[src/rtl/menu_ctrl.sv]
// menu_ctrl: browse/edit menu controller for the amplifier front panel.
// Encoder events are registered for one cycle and applied on the following
// edge. Settings and the LCD refresh handshake are also held in registers.
module menu_ctrl #(
    parameter int VOL_MAX      = 31,
    parameter int VOL_DEFAULT  = 16,
    parameter int TONE_MAX     = 15,
    parameter int TONE_DEFAULT = 7
) (
    input  logic       clk,
    input  logic       rst,
    input  logic       start,
    input  logic [1:0] action,
    input  logic       lcd_ready,
    output logic       lcd_req,
    output logic [1:0] menu_sel,
    output logic       edit_mode,
    output logic [4:0] volume,
    output logic [3:0] bass,
    output logic [3:0] treble,
    output logic       mute,
    output logic       param_changed
);

    typedef enum logic {BROWSE = 1'b0, EDIT = 1'b1} state_t;

    localparam logic [1:0] ACT_LEFT  = 2'd1;
    localparam logic [1:0] ACT_RIGHT = 2'd2;
    localparam logic [1:0] ACT_PRESS = 2'd3;

    localparam logic [1:0] ITEM_VOL    = 2'd0;
    localparam logic [1:0] ITEM_BASS   = 2'd1;
    localparam logic [1:0] ITEM_TREBLE = 2'd2;
    localparam logic [1:0] ITEM_MUTE   = 2'd3;

    localparam logic [4:0] VMAX  = 5'(VOL_MAX);
    localparam logic [4:0] VDEF  = 5'(VOL_DEFAULT);
    localparam logic [3:0] TMAX  = 4'(TONE_MAX);
    localparam logic [3:0] TDEF  = 4'(TONE_DEFAULT);

    // One saturating step, computed one bit wider so that overflow and
    // underflow are visible and can be clamped instead of wrapping.
    function automatic logic [4:0] step5(input logic [4:0] v, input logic up,
                                         input logic [4:0] max);
        logic [5:0] w;
        if (up) begin
            w = {1'b0, v} + 6'd1;
            if (w > {1'b0, max}) w = {1'b0, max};
        end else begin
            w = {1'b0, v} - 6'd1;
            if (w[5]) w = 6'd0;
        end
        return w[4:0];
    endfunction

    function automatic logic [3:0] step4(input logic [3:0] v, input logic up,
                                         input logic [3:0] max);
        logic [4:0] w;
        if (up) begin
            w = {1'b0, v} + 5'd1;
            if (w > {1'b0, max}) w = {1'b0, max};
        end else begin
            w = {1'b0, v} - 5'd1;
            if (w[4]) w = 5'd0;
        end
        return w[3:0];
    endfunction

    logic       ev_vld_q;
    logic [1:0] ev_act_q;
    state_t     state_q, state_d;
    logic [1:0] sel_q, sel_d;
    logic [4:0] vol_q, vol_d;
    logic [3:0] bass_q, bass_d;
    logic [3:0] treb_q, treb_d;
    logic       mute_q, mute_d;
    logic       pchg_q, pchg_d;
    logic       req_q, req_d;
    logic       dirty_q, dirty_d;
    logic       param_chg, disp_chg, up;

    // Capture encoder events; "none" actions are dropped here.
    always_ff @(posedge clk) begin
        if (rst) begin
            ev_vld_q <= 1'b0;
            ev_act_q <= 2'd0;
        end else begin
            ev_vld_q <= start && (action != 2'd0);
            ev_act_q <= action;
        end
    end

    // State and settings registers; lcd_req comes up high so the first
    // screen gets drawn after reset.
    always_ff @(posedge clk) begin
        if (rst) begin
            state_q <= BROWSE;
            sel_q   <= ITEM_VOL;
            vol_q   <= VDEF;
            bass_q  <= TDEF;
            treb_q  <= TDEF;
            mute_q  <= 1'b0;
            pchg_q  <= 1'b0;
            req_q   <= 1'b1;
            dirty_q <= 1'b0;
        end else begin
            state_q <= state_d;
            sel_q   <= sel_d;
            vol_q   <= vol_d;
            bass_q  <= bass_d;
            treb_q  <= treb_d;
            mute_q  <= mute_d;
            pchg_q  <= pchg_d;
            req_q   <= req_d;
            dirty_q <= dirty_d;
        end
    end

    // Next state: apply the registered event, then derive change flags
    // and the LCD request/dirty update from them.
    always_comb begin
        state_d = state_q;
        sel_d   = sel_q;
        vol_d   = vol_q;
        bass_d  = bass_q;
        treb_d  = treb_q;
        mute_d  = mute_q;
        up      = (ev_act_q == ACT_RIGHT);

        if (ev_vld_q) begin
            case (state_q)
                BROWSE: begin
                    case (ev_act_q)
                        ACT_LEFT:  sel_d = sel_q - 2'd1;
                        ACT_RIGHT: sel_d = sel_q + 2'd1;
                        ACT_PRESS: begin
                            if (sel_q == ITEM_MUTE) mute_d  = ~mute_q;
                            else                    state_d = EDIT;
                        end
                        default: ;
                    endcase
                end
                EDIT: begin
                    if (ev_act_q == ACT_PRESS) begin
                        state_d = BROWSE;
                    end else begin
                        case (sel_q)
                            ITEM_VOL:    vol_d  = step5(vol_q, up, VMAX);
                            ITEM_BASS:   bass_d = step4(bass_q, up, TMAX);
                            ITEM_TREBLE: treb_d = step4(treb_q, up, TMAX);
                            default: ;
                        endcase
                    end
                end
                default: ;
            endcase
        end

        param_chg = (vol_d != vol_q) || (bass_d != bass_q) ||
                    (treb_d != treb_q) || (mute_d != mute_q);
        disp_chg  = param_chg || (sel_d != sel_q) || (state_d != state_q);
        pchg_d    = param_chg;

        // A pending request only ever falls; anything that changes meanwhile
        // is remembered in dirty and re-requested once the line is low.
        req_d   = req_q;
        dirty_d = dirty_q;
        if (req_q) begin
            if (lcd_ready) req_d = 1'b0;
            dirty_d = dirty_q || disp_chg;
        end else if (dirty_q || disp_chg) begin
            req_d   = 1'b1;
            dirty_d = 1'b0;
        end
    end

    assign lcd_req       = req_q;
    assign menu_sel      = sel_q;
    assign edit_mode     = (state_q == EDIT);
    assign volume        = vol_q;
    assign bass          = bass_q;
    assign treble        = treb_q;
    assign mute          = mute_q;
    assign param_changed = pchg_q;

endmodule
[config.mk]
export PLATFORM = ihp-sg13g2
export DESIGN_NAME = menu_ctrl
export DESIGN_NICKNAME = d
export VERILOG_FILES = /design/src/rtl/menu_ctrl.sv
export SDC_FILE = /design/constraint.sdc
export NUM_CORES = 1
export LEC_CHECK = 0
export BUFFER_PORTS_ARGS = -buffer_cell sg13g2_buf_4
export CORE_UTILIZATION = 47
export DETAILED_ROUTE_END_ITERATION = 10
export HOLD_SLACK_MARGIN = 0.15
export PLACE_DENSITY = 0.68
export SYNTH_ARGS = -nofsm -noshare
export SYNTH_HDL_FRONTEND = slang
export SYNTH_SLANG_ARGS = --single-unit
[constraint.sdc]
create_clock -name clk -period 1.57 [get_ports clk]
set_input_delay 0.157 -clock clk [delete_from_list [all_inputs] [get_ports clk]]
set_output_delay 0.157 -clock clk [all_outputs]
set_load 0.1 [all_outputs]
== Yosys cells after proc, flatten, opt, wreduce, memory -nomap -nowiden ==
Index checks and enable logic that the tools add are counted.
Cells by class
  $add $sub $neg: 8
  $lt $le $gt $ge: 3
  eq/ne operators: 12
  bitwise operators: 2
  mux-type cells: 38
  reduce and logical (&&, ||, !) cells: 10
Operators by type and width (count)
  two-way mux 4 bit: 14
  two-way mux 5 bit: 7
  two-way mux 1 bit: 13
  adder 4 x 1 -> 5 bit, second input constant: 2
  greater-than comparator 5 x 4 -> 1 bit, second input constant: 2
  subtractor 4 x 1 -> 5 bit, second input constant: 2
  equality test 2 bit, second input constant: 4
  != test 4 bit: 2
  adder 5 x 1 -> 6 bit, second input constant: 1
  greater-than comparator 6 x 5 -> 1 bit, second input constant: 1
  logical OR 1 bit: 6
  subtractor 5 x 1 -> 6 bit, second input constant: 1
  != test 5 bit: 1
  equality test 2 x 1 -> 1 bit, second input constant: 2
  two-way mux 2 bit: 2
  one-hot mux 2 bit (2 select lines): 1
  nonzero test 2 bit: 2
  adder 2 x 1 -> 2 bit, second input constant: 1
  logical NOT 2 bit: 1
  != test 1 bit: 2
  != test 2 bit: 1
  NOT 1 bit: 2
  one-hot mux 1 bit (2 select lines): 1
  subtractor 2 x 1 -> 2 bit, second input constant: 1
  logical AND 1 bit: 1
Storage, ports and cells
  logic and storage cells: 84
  flip-flop bits (word level): 23
  output and inout port bits: 19
  input bits: 6

== Logic depth before layout (Yosys ltp) ==
Gate-level depths: netlist of run 1.
  depth after elaboration: 17
  depth in mapped cells: 7

== Worst setup path before layout of run 1 ==
OpenSTA, ideal clock, no wires.
  path kind: reg2reg
  start point: reg sel_q[0], in the netlist menu_sel[0]
  end point: reg bass_q[1], in the netlist bass[1]
  required time: 1.448 ns
  clock period less this slack: 1.433 ns
  arrival time: 1.311 ns
  setup slack: 0.137 ns
  setup time: 0.122 ns
  path buffers: 0
  cell stages (with the launch flop): 7
  path through: dfrbpq_1 > nor2b_1 > nand3_1 > nor3_1 > a221oi_1 > a21o_1 > nand3_1
Between the ends
  cells in the longest elaborated chain, start to end: 5
Ends and longest elaborated chain
  start: declaration: RTL line 72  | logic [1:0] sel_q, sel_d;
  start signal: assignment: RTL line 108  | sel_q <= sel_d;
  equality test 2 x 1 -> 1 bit: RTL line 147  | case (sel_q)
  two-way mux 4 bit: RTL line 147
  two-way mux 4 bit: RTL line 144  | if (ev_act_q == ACT_PRESS) begin
  two-way mux 4 bit: RTL line 131  | case (state_q)
  two-way mux 4 bit: RTL line 130  | if (ev_vld_q) begin
  end signal: assignment: RTL line 110  | bass_q <= bass_d;
  end: declaration: RTL line 74  | logic [3:0] bass_q, bass_d;
No other way between the ends.
A chain may end at the register's enable or synchronous reset.

== Worst setup path in the final report of run 1 ==
  start point: reg ev_act_q[1]
  end point: reg req_q, in the netlist lcd_req
Between the ends
  cells in the longest elaborated chain, start to end: 15
Ends and longest elaborated chain
  start: declaration: RTL line 70  | logic [1:0] ev_act_q;
  start signal: assignment: RTL line 89  | ev_act_q <= action;
  equality test 2 bit: RTL line 128, 133
  two-way mux 5 bit or two-way mux 4 bit (tied branches): RTL line 46, 59
  two-way mux 5 bit or two-way mux 4 bit (tied branches): RTL line 147
  two-way mux 5 bit or two-way mux 4 bit (tied branches): RTL line 144
  two-way mux 5 bit or two-way mux 4 bit (tied branches): RTL line 131
  two-way mux 5 bit or two-way mux 4 bit (tied branches): RTL line 130
  != test 5 bit or != test 4 bit (tied branches): RTL line 159  | param_chg = (vol_d != vol_q) || (bass_d != bass_q) ||
  logical OR 1 bit (2 in a row): RTL line 159
  logical OR 1 bit: RTL line 160  | (treb_d != treb_q) || (mute_d != mute_q);
  logical OR 1 bit: RTL line 161  | disp_chg = param_chg || (sel_d != sel_q) || (state_d != state_q);
  logical OR 1 bit (*): RTL line 161
  logical OR 1 bit (*): RTL line 171  | end else if (dirty_q || disp_chg) begin
  two-way mux 1 bit (*): RTL line 171
  two-way mux 1 bit (*): RTL line 168  | if (req_q) begin
  end signal: assignment: RTL line 114  | req_q <= req_d;
  end: declaration: RTL line 78  | logic req_q, req_d;
Every way passes the cells marked *; elsewhere a longest branch is shown, timed or not.

==> summary.md, run 1 <==
| Metric | Value |
|---|---|
| Pins over their slew limit | 0 |
| Final hold vios | 0 |
| Vias per std cell | 5.85 |
| Sequential fraction of the synthesis area | 0.409 |
| Sum Neg Setup Slack | 0 ns |
| Clock Skews | 0.00251 ns |
| Routed WL per cell | 20.4 um |
| Layout net count | 262 |
| Crit-path max FO | 8 |
| Clock Root Buffer | buf_4 |
| GP Congestion | 0.467 |
| Core Area | 5480 um2 |
| Starting DRT DRC Count | 81 |
| Outcome | finished clean |
| Port-buffer cells | 24 |
| GR Util All Layers | 0.0626 |
| First-pass GRT wire length | 8730 um |
| Power Dens Cells | 340 nW/um2 |
| Critical R2R Capture | lcd_req$_SDFF_PP1_ |
| Yosys reg bits | 23 |
| Mapped cell area | 2760 um2 |
| Layout area overhead | 23.7% |
| Number of H-tree levels | 2 |
| Reg2Reg Setup Slack | 0.27 ns |
| LEAKAGE | 142 nW |
| Boundary pin count | 25 |
| Die area | 12,500 um2 |
| Cts bufs inserted | 5 |
| Area taken by flip-flops and latches | 1130 um2 |
| Commonest cells in the netlist | dfrbpq_1 (23), nor2_1 (21), a21oi_1 (18) |
| Dominant synthesized flop cell | dfrbpq_1 |
| Most numerous cell in the Yosys netlist | dfrbpq_1 |
| Share of layout cells above drive strength 1 | 0.125 |
| Maximum number of pins on one net before global-route repair | 9 |
| Worst Hold Endpoint | lcd_req$_SDFF_PP1_ |
| Worst-Margin Slew | 0.298 ns |
| Max frequency | 770 MHz |
| Max-fanout violation count | 0 |
| CTS max path bufs | 2 |
| DRC | 0 |
| Critical Path AT | 1.37 ns |
| Setup crit end kind | flop |
| Final Total Pwr | 1.16 mW |
| Min Clock Period, post-route | 1.30 ns |
| Count of final setup violators | 0 |
| Worst Hold Path Cells | 3 |
| Worst hold start | lcd_ready |
| Die W | 112 um |
| CTS tree | done |
| Critical path launch point type | flop |
| Metal2 wire length | 2880 um |
| Yosys warnings | 1 |
| GR Overflow Total | 0 |
| VDD IR-drop max | 3380 uV |
| Die height | 112 um |
| Synth Instances | 195 |
| Initial Util | 0.503 |
| Vias in the first global route | 1,468 |
| Max-Cap Viols | 0 |
| Filler cells | 311 |
| Synth top area share | 0.409 |
| DR vias | 1,493 |
| Metal3 WL post-DR | 2190 um |
| Worst hold path class | primary input to flop |
| Area leader, netlist | dfrbpq_1 |
| Max_slew headroom | 0.881 |
| Antenna viol nets, final | 0 |
| N_taps | 0 |
| N_diodes | 0 |
| Mean post-synth cell area | 14.1 um2 |
| Clock latency on the worst-skew pair | 0.19 ns |
| CP required | 1.64 ns |
| Launch point of the worst reg-to-reg path | ev_act_q[1]$_SDFF_PP0_ |
| Total length of routed Metal4 wires | 136 um |
| Critical path class | flop to flop |
| Drt total wl | 5200 um |
| Clock Sinks | 23 |
| Hpwl dp | 3950 um |
| Synth area leaders | dfrbpq_1 (41%), a21oi_1 (5.9%), nor2_1 (5.5%) |
| Worst reg-to-reg path cell count | 7 |
| 1st-pass router iterations | 4 |
| Antenna violations before repair | 0 |
| Area of the multi-input gates | 1490 um2 |
| Site Rows | 19 |
| RSZ-0062 raised after global routing | no |
| Cell variety after synth | 29 |
| Reg clk slew, reported paths | 0.05 ns |
| Hold slack | 0.196 ns |
| Period utilization | 0.828 |
| CTS-repair resized insts | 0 |
| Util after Layout | 0.622 |
worst max path at each step:
stage	slack, ns	cells past startpoint	start	endpoint
after floorplan	0.14	6	menu_sel[0]$_SDFF_PP0_	bass[1]$_SDFF_PP1_
after global placement	0.33	7	ev_act_q[1]$_SDFF_PP0_	lcd_req$_SDFF_PP1_
after detailed placement	0.28	7	ev_act_q[1]$_SDFF_PP0_	lcd_req$_SDFF_PP1_
after CTS	0.27	7	ev_act_q[1]$_SDFF_PP0_	lcd_req$_SDFF_PP1_
after global routing	0.12	7	ev_act_q[0]$_SDFF_PP0_	lcd_req$_SDFF_PP1_
final	0.27	7	ev_act_q[1]$_SDFF_PP0_	lcd_req$_SDFF_PP1_
what timing repair did:
action                                 in CTS  in global routing
hold buffers                                4                  0
endpoints found under the hold margin       4                  0
setup buffers                               0                  0
setup endpoints to repair                   0                  0
layout make-up:
class,count,share of cell area
Tie cell,23,0.0489
Timing Repair Buffer,41,0.149
Clock buffer,5,0.0213
Sequential cell,23,0.330
Clock inverter,1,0.00160
Multi-Input combinational cell,154,0.436
Inverter,8,0.0128
flip-flops by register name, indices dropped and copies added (netlist names):
name,flops
volume,5
ev_vld_q,1
param_changed,1
bass,4
lcd_req,1
dirty_q,1
menu_sel,2
mute,1
treble,4
ev_act_q,2
edit_mode,1
layout by cell type, fill, tap and decap left out:
cell,n
nand3_1,13
xnor2_1,5
a221oi_1,4
buf_1,13
dfrbpq_1,23
tiehi,23
or3_1,3
o21ai_1,15
nand4_1,7
inv_1,9
nor2_1,21
and2_1,9
and3_1,3
buf_4,29
nor2b_2,1
and4_1,2
dlygate4sd3_1,4
nand2_1,14
nand2b_1,3
nor2b_1,5
or2_1,4
nor4_2,2
or4_1,1
nor3_1,13
a22oi_1,6
a21oi_1,18
nor4_1,2
a21o_1,3
critical path, cell delays in order (launching register included):
cell,delay [ns]
dfrbpq_1,0.23
nor2b_2,0.20
buf_1,0.19
and2_1,0.12
a221oi_1,0.06
or2_1,0.14
nor4_2,0.16
a22oi_1,0.08
stage by stage:
stage	instances	area [um2]	setup WS [ns]
after detailed placement	245	3270	0.282
after global routing	255	3410	0.118
after global placement	245	3270	0.331
after CTS	255	3410	0.271
after floorplan	217	2920	0.137
final	255	3410	0.271
cell families after synthesis:
group                  Yosys count  share of synthesized area
AND/OR/NAND/NOR                103                      0.346
AO/OA/AOI/OAI                   46                      0.167
flip-flops                      23                      0.409
buffers and inverters           17                     0.0493
XOR/XNOR                         5                     0.0263
other                            1                    0.00263
report_power, final:
group	internal (mW)	total (mW)	switching (mW)
logic	0.0433	0.117	0.0737
clock network	0.119	0.253	0.133
registers	0.780	0.791	0.0115
metal layers:
| metal | GRT usage | share of wire | vias to the layer above |
|---|---|---|---|
| Metal2 | 0.167 | 0.55 | 653 |
| Metal1 | - | - | 809 |
| Metal3 | 0.0928 | 0.42 | 31 |
| Metal5 | 0 | 0 | - |
| Metal4 | 0 | 0.026 | 0 |
(Power assumes the default switching activity.)
==> run 2: changes to the inputs <==
clock period = 1.2 ns   (was 1.57 ns; I/O delays follow)
==> summary.md, run 2 (same netlist as run 1, synthesis figures left out) <==
| Metric | Value |
|---|---|
| Outcome | finished clean |
| N_taps | 0 (unchanged) |
| CTS tree | done |
| Worst-Margin Slew | 0.308 ns (+0.00960 ns) |
| Max-fanout violation count | 0 (unchanged) |
| Antenna viol nets, final | 0 (unchanged) |
| Clock latency on the worst-skew pair | 0.19 ns (about the same) |
| Share of layout cells above drive strength 1 | 0.219 (+0.0930) |
| Vias in the first global route | 1,566 (+6.7%) |
| Power Dens Cells | 428 nW/um2 (+26%) |
| Number of H-tree levels | 2 (unchanged) |
| Crit-path max FO | 4 (-4) |
| Starting DRT DRC Count | 86 (+6.2%) |
| Die W | 112 um (unchanged) |
| Routed WL per cell | 19.3 um (-5.2%) |
| Area taken by flip-flops and latches | 1150 um2 (+2.4%) |
| Critical path class | flop to flop |
| Min Clock Period, post-route | 1.15 ns (-0.149 ns) |
| GP Congestion | 0.462 (-1.1%) |
| Boundary pin count | 25 (unchanged) |
| Maximum number of pins on one net before global-route repair | 9 (unchanged) |
| Max_slew headroom | 0.877 (-0.00383) |
| N_diodes | 0 (unchanged) |
| Die height | 112 um (unchanged) |
| Filler cells | 292 (-6.1%) |
| Number of flip-flops in the largest register | 5 (unchanged) |
| Most common cell after layout, fill and taps aside | buf_4 |
| Critical R2R Capture | lcd_req$_SDFF_PP1_ |
| Period utilization | 0.958 (+0.131) |
| 1st-pass router iterations | 4 (unchanged) |
| GR Util All Layers | 0.0620 (-0.000666) |
| Hold slack | 0.170 ns (-0.0265 ns) |
| Worst Hold Path Cells | 3 (unchanged) |
| Hpwl dp | 4060 um (+2.8%) |
| Site Rows | 19 (unchanged) |
| Drt total wl | 5220 um (+0.42%) |
| First-pass GRT wire length | 9060 um (+3.7%) |
| VDD IR-drop max | 3110 uV (-8.0%) |
| Initial Util | 0.503 (unchanged) |
| Pins over their slew limit | 0 (unchanged) |
| Worst Hold Endpoint | lcd_req$_SDFF_PP1_ |
| DRC | 0 (unchanged) |
| Port-buffer cells | 24 (unchanged) |
| Critical Path AT | 1.21 ns (-0.16 ns) |
| RSZ-0062 raised after global routing | yes |
| Final hold vios | 0 (unchanged) |
| Antenna violations before repair | 0 (unchanged) |
| Setup crit end kind | flop |
| Most frequent cells in the layout | buf_4 (29), tiehi (23), buf_1 (22) |
| Worst hold path class | primary input to flop |
| LEAKAGE | 137 nW (-3.4%) |
| Area of the multi-input gates | 1510 um2 (+1.7%) |
| Worst reg-to-reg path cell count | 7 (unchanged) |
| Launch point of the worst reg-to-reg path | ev_act_q[1]$_SDFF_PP0_ |
| DR vias | 1,567 (+5.0%) |
| Critical path launch point type | flop |
| Layout area overhead | 29.9% |
| Placed Cells | 255 (+4.1%) |
| Cts bufs inserted | 5 (unchanged) |
| Worst hold start | lcd_ready |
| Reg2Reg Setup Slack | 0.05 ns (-0.22 ns) |
| Clock Root Buffer | buf_4 |
| Max frequency | 870 MHz (+13%) |
| Reg clk slew, reported paths | 0.05 ns (about the same) |
| Layout net count | 276 (+5.3%) |
| Core Area | 5480 um2 (unchanged) |
| Clock Sinks | 23 (unchanged) |
| Max-Cap Viols | 0 (unchanged) |
| Die area | 12,500 um2 (unchanged) |
| CTS max path bufs | 2 (unchanged) |
| CP Launch Point | ev_act_q[1]$_SDFF_PP0_ |
| Count of final setup violators | 0 (unchanged) |
| Final Non-Filler Cells | 270 (+5.9%) |
| Vias per std cell | 5.80 (-0.87%) |
| Clock Skews | 0.00317 ns (+0.000651 ns) |
| CP required | 1.26 ns (-0.38 ns) |
| GR Overflow Total | 0 (unchanged) |
==> run 2: worst max-delay path by stage <==
stage	cells after the start	endpoint	slack, ns
5_1_grt	7	lcd_req$_SDFF_PP1_	-0.04
3_3_place_gp	8	bass[1]$_SDFF_PP1_	0.08
6_report	7	lcd_req$_SDFF_PP1_	0.05
2_1_floorplan	6	dirty_q$_SDFFE_PP0P_	0.001
3_5_place_dp	8	volume[3]$_SDFF_PP0_	0.03
4_1_cts	8	volume[3]$_SDFF_PP0_	0.02
==> run 2: timing repair <==
action                     4_1_cts  5_1_grt
hold endpoints to repair         5        0
hold buffers                     4        0
gates resized for setup          0        8
setup buffers                    0        4
setup endpoints to repair        0        8
==> run 2: power breakdown <==
part           internal (mW)  switching, mW
Sequential              1.02         0.0146
Combinational         0.0643          0.102
Clock                  0.165          0.163
Total                   1.25          0.279
==> run 2: layout make-up <==
type                       count  share of cell area
multi-input combinational    154               0.422
sequential                    23               0.322
timing repair buffer          55               0.173
tie                           23              0.0466
clock buffer                   6              0.0223
inverter                       8              0.0122
clock inverter                 1             0.00152
==> run 2: critical path: stages, from the launching register on <==
cell and delay (ns):
dfrbpq_1 0.18, nor2b_2 0.14, buf_1 0.09, and4_1 0.17
a221oi_1 0.07, or2_1 0.14, nor4_2 0.15, a22oi_1 0.08
==> run 2: through the flow <==
| step | power, mW | TNS [ns] | cell area [um2] | utilization | setup slack (ns) |
|---|---|---|---|---|---|
| after floorplan | 1.16 | 0 | 2960 | - | 0.00110 |
| after global placement | 1.20 | 0 | 3390 | 0.618 | 0.0843 |
| after detailed placement | 1.20 | 0 | 3390 | 0.618 | 0.0314 |
| after CTS | 1.54 | 0 | 3540 | 0.645 | 0.0230 |
| after global routing | 1.60 | -0.0507 | 3580 | 0.654 | -0.0400 |
| final | 1.53 | 0 | 3580 | 0.654 | 0.0500 |
==> run 2: per-layer routing <==
metal,GRT usage,wire length (um),vias up,share of wire
Metal1,-,-,841,-
Metal3,0.0958,2280,22,0.44
Metal4,0,70,0,0.013
Metal2,0.160,2870,704,0.55
Metal5,0,0,-,0
==> run 3: changes to the inputs <==
--- a/config.mk
+++ b/config.mk
@@ -7,8 +7,8 @@
 export LEC_CHECK = 0
 export BUFFER_PORTS_ARGS = -buffer_cell sg13g2_buf_4
-export CORE_UTILIZATION = 47
+export CORE_UTILIZATION = 30
 export DETAILED_ROUTE_END_ITERATION = 10
+export GPL_ROUTABILITY_DRIVEN = 0
 export HOLD_SLACK_MARGIN = 0.15
-export PLACE_DENSITY = 0.68
 export SYNTH_ARGS = -nofsm -noshare
 export SYNTH_HDL_FRONTEND = slang
==> constraint.sdc (replaced) <==
create_clock -name clk -period 1.2 [get_ports clk]
set_input_delay 0.12 -clock clk [delete_from_list [all_inputs] [get_ports clk]]
set_output_delay 0.12 -clock clk [all_outputs]
set_load 0.01 [all_outputs]
==> summary.md, run 3 (same netlist as run 1, synthesis figures left out) <==
| Metric | Value |
|---|---|
| Metal3 WL post-DR | 2700 um (+18%) |
| Clock latency on the worst-skew pair | 0.20 ns (about the same) |
| GR Overflow Total | 0 (unchanged) |
| Cts bufs inserted | 5 (unchanged) |
| Metal2 Use GR | 0.110 (-0.0496) |
| Final hold vios | 0 (unchanged) |
| Vias per std cell | 5.78 (-0.35%) |
| Number of H-tree levels | 2 (unchanged) |
| Max frequency | 898 MHz (+3.2%) |
| Critical Path AT | 1.19 ns (-0.02 ns) |
| Number of flip-flops in the largest register | 5 (unchanged) |
| Metal4 usage | 0 (unchanged) |
| Metal3 Track Usage GR | 0.0801 (-0.0156) |
| Placed Cells | 263 (+3.1%) |
| Max_slew headroom | 0.901 (+0.0236) |
| Final Non-Filler Cells | 277 (+2.6%) |
| CTS max path bufs | 2 (unchanged) |
| Count of final setup violators | 0 (unchanged) |
| DR vias | 1,602 (+2.2%) |
| Pins over their slew limit | 0 (unchanged) |
| Worst reg-to-reg path cell count | 7 (unchanged) |
| Antenna viol nets, final | 0 (unchanged) |
| Most common cell after layout, fill and taps aside | buf_4 |
| Maximum number of pins on one net before global-route repair | 9 (unchanged) |
| First-pass GRT wire length | 9430 um (+4.1%) |
| CP required | 1.28 ns (+0.02 ns) |
| Clock Sinks | 23 (unchanged) |
| Max-Cap Viols | 0 (unchanged) |
| Crit-path max FO | 7 (+3) |
| Reg2Reg Setup Slack | 0.09 ns (+0.04 ns) |
| Max-fanout violation count | 0 (unchanged) |
| Port-buffer cells | 24 (unchanged) |
| LEAKAGE | 327 nW (+140%) |
| Clock Root Buffer | buf_4 |
| Worst hold start | lcd_ready |
| Routed WL per cell | 20.0 um (+3.6%) |
| Pre-CTS WS | 0.0460 ns (+0.0147 ns) |
| Util after Layout | 0.416 (-0.237) |
| Die W | 131 um (+17%) |
| CTS tree | done |
| Share of layout cells above drive strength 1 | 0.170 (-0.0488) |
| Clock Skews | 0.00655 ns (+0.00338 ns) |
| Metal2 wire length | 2770 um (-3.2%) |
| Critical R2R Capture | lcd_req$_SDFF_PP1_ |
| Final setup margin | 0.0860 ns (+0.0360 ns) |
| Critical path class | flop to flop |
| 1st-pass router iterations | 4 (unchanged) |
| Worst Hold Path Cells | 3 (unchanged) |
| Layout area overhead | 30.9% |
| Initial Util | 0.318 (-0.185) |
| Core Area | 8670 um2 (+58%) |
| Power Dens Cells | 418 nW/um2 (-2.4%) |
| Hpwl dp | 4250 um (+4.9%) |
| GR Util All Layers | 0.0467 (-0.0152) |
| Area taken by flip-flops and latches | 1130 um2 (-2.2%) |
| Starting DRT DRC Count | 92 (+7.0%) |
| Critical path launch point type | flop |
| Layout net count | 284 (+2.9%) |
| Vias in the first global route | 1,631 (+4.2%) |
| Area of the multi-input gates | 1510 um2 (-0.24%) |
| Period utilization | 0.928 (-0.0300) |
| Filler cells | 574 (+97%) |
| Worst hold path class | primary input to flop |
| Sum Neg Setup Slack | 0 ns (unchanged) |
| Drt total wl | 5550 um (+6.3%) |
| N_taps | 0 (unchanged) |
| RSZ-0062 raised after global routing | yes |
| Outcome | finished clean |
| Global-route layer with the greatest usage | Metal2 |
| Site Rows | 24 (+5) |
| Most frequent cells in the layout | buf_4 (29), buf_1 (27), tiehi (23) |
| Total length of routed Metal4 wires | 79 um (+13%) |
| Launch point of the worst reg-to-reg path | ev_act_q[1]$_SDFF_PP0_ |
| Worst-Margin Slew | 0.248 ns (-0.0591 ns) |
| Worst Hold Endpoint | lcd_req$_SDFF_PP1_ |
| Boundary pin count | 25 (unchanged) |
| Min Clock Period, post-route | 1.11 ns (-0.0360 ns) |
| Setup crit end kind | flop |
| Reg clk slew, reported paths | 0.05 ns (about the same) |
| Die height | 131 um (+17%) |
| VDD IR-drop max | 3160 uV (+1.7%) |
| Die area | 17,100 um2 (+38%) |
| N_diodes | 0 (unchanged) |
| Final Total Pwr | 1.51 mW (-1.7%) |
| DRC | 0 (unchanged) |
| Antenna violations before repair | 0 (unchanged) |
==> run 3: cell types whose count changed in the layout (fill, tap and decap cells not counted) <==
cell / change
dfrbpq_1: +14
buf_1: +5
buf_2: +2
nor3_2: -1
nor3_1: +1
dfrbpq_2: -14
nand2_1: -1
nand2_2: +1
==> run 3: routing by layer <==
| metal | share of wire | up-vias |
|---|---|---|
| Metal1 | - | 852 |
| Metal3 | 0.49 | 18 |
| Metal5 | 0 | - |
| Metal4 | 0.014 | 0 |
| Metal2 | 0.50 | 732 |
==> run 3: worst max-delay path, stage by stage, from the launching register on <==
cell      delay (ns)
dfrbpq_1        0.19
nor2b_2         0.18
buf_2           0.13
and2_1          0.09
a221oi_1        0.07
or2_1           0.15
nor4_2          0.12
a22oi_1         0.08
==> run 3: worst max path at each step <==
stage	cells past startpoint	endpoint	startpoint	slack (ns)
after global placement	6	lcd_req$_SDFF_PP1_	ev_act_q[1]$_SDFF_PP0_	0.11
after detailed placement	7	lcd_req$_SDFF_PP1_	ev_act_q[1]$_SDFF_PP0_	0.05
after floorplan	6	bass[1]$_SDFF_PP1_	menu_sel[0]$_SDFF_PP0_	0.11
after global routing	7	volume[4]$_SDFF_PP1_	ev_act_q[0]$_SDFF_PP0_	-0.03
final	7	lcd_req$_SDFF_PP1_	ev_act_q[1]$_SDFF_PP0_	0.09
after CTS	7	lcd_req$_SDFF_PP1_	ev_act_q[1]$_SDFF_PP0_	0.03
==> run 3: timing repair <==
item,CTS,global route
hold buffers,4,0
endpoints found under the hold margin,6,0
setup buffers,0,4
gates resized for setup,0,13
endpoints found under the setup margin,0,9
==> run 3: report_power, final <==
| group | total [mW] | internal, mW | switching, mW |
|---|---|---|---|
| Clock | 0.343 | 0.157 | 0.186 |
| Sequential | 1.03 | 1.02 | 0.0102 |
| Combinational | 0.135 | 0.0647 | 0.0703 |
| Total | 1.51 | 1.24 | 0.267 |
==> run 3: stage by stage <==
stage	hold slack (ns)	cell area, um2
after floorplan	0.210	2920
after global placement	0.275	3400
after detailed placement	0.275	3400
after CTS	0.180	3550
after global routing	0.189	3610
final	0.185	3610
==> run 3: layout make-up <==
class / instances / share of cell area
multi-input cells: 154 / 0.418
flip-flops and latches: 23 / 0.313
repair buffers: 63 / 0.189
tie cells: 23 / 0.0463
clock buffers: 5 / 0.0201
inverters: 8 / 0.0121
clock inverters: 1 / 0.00151
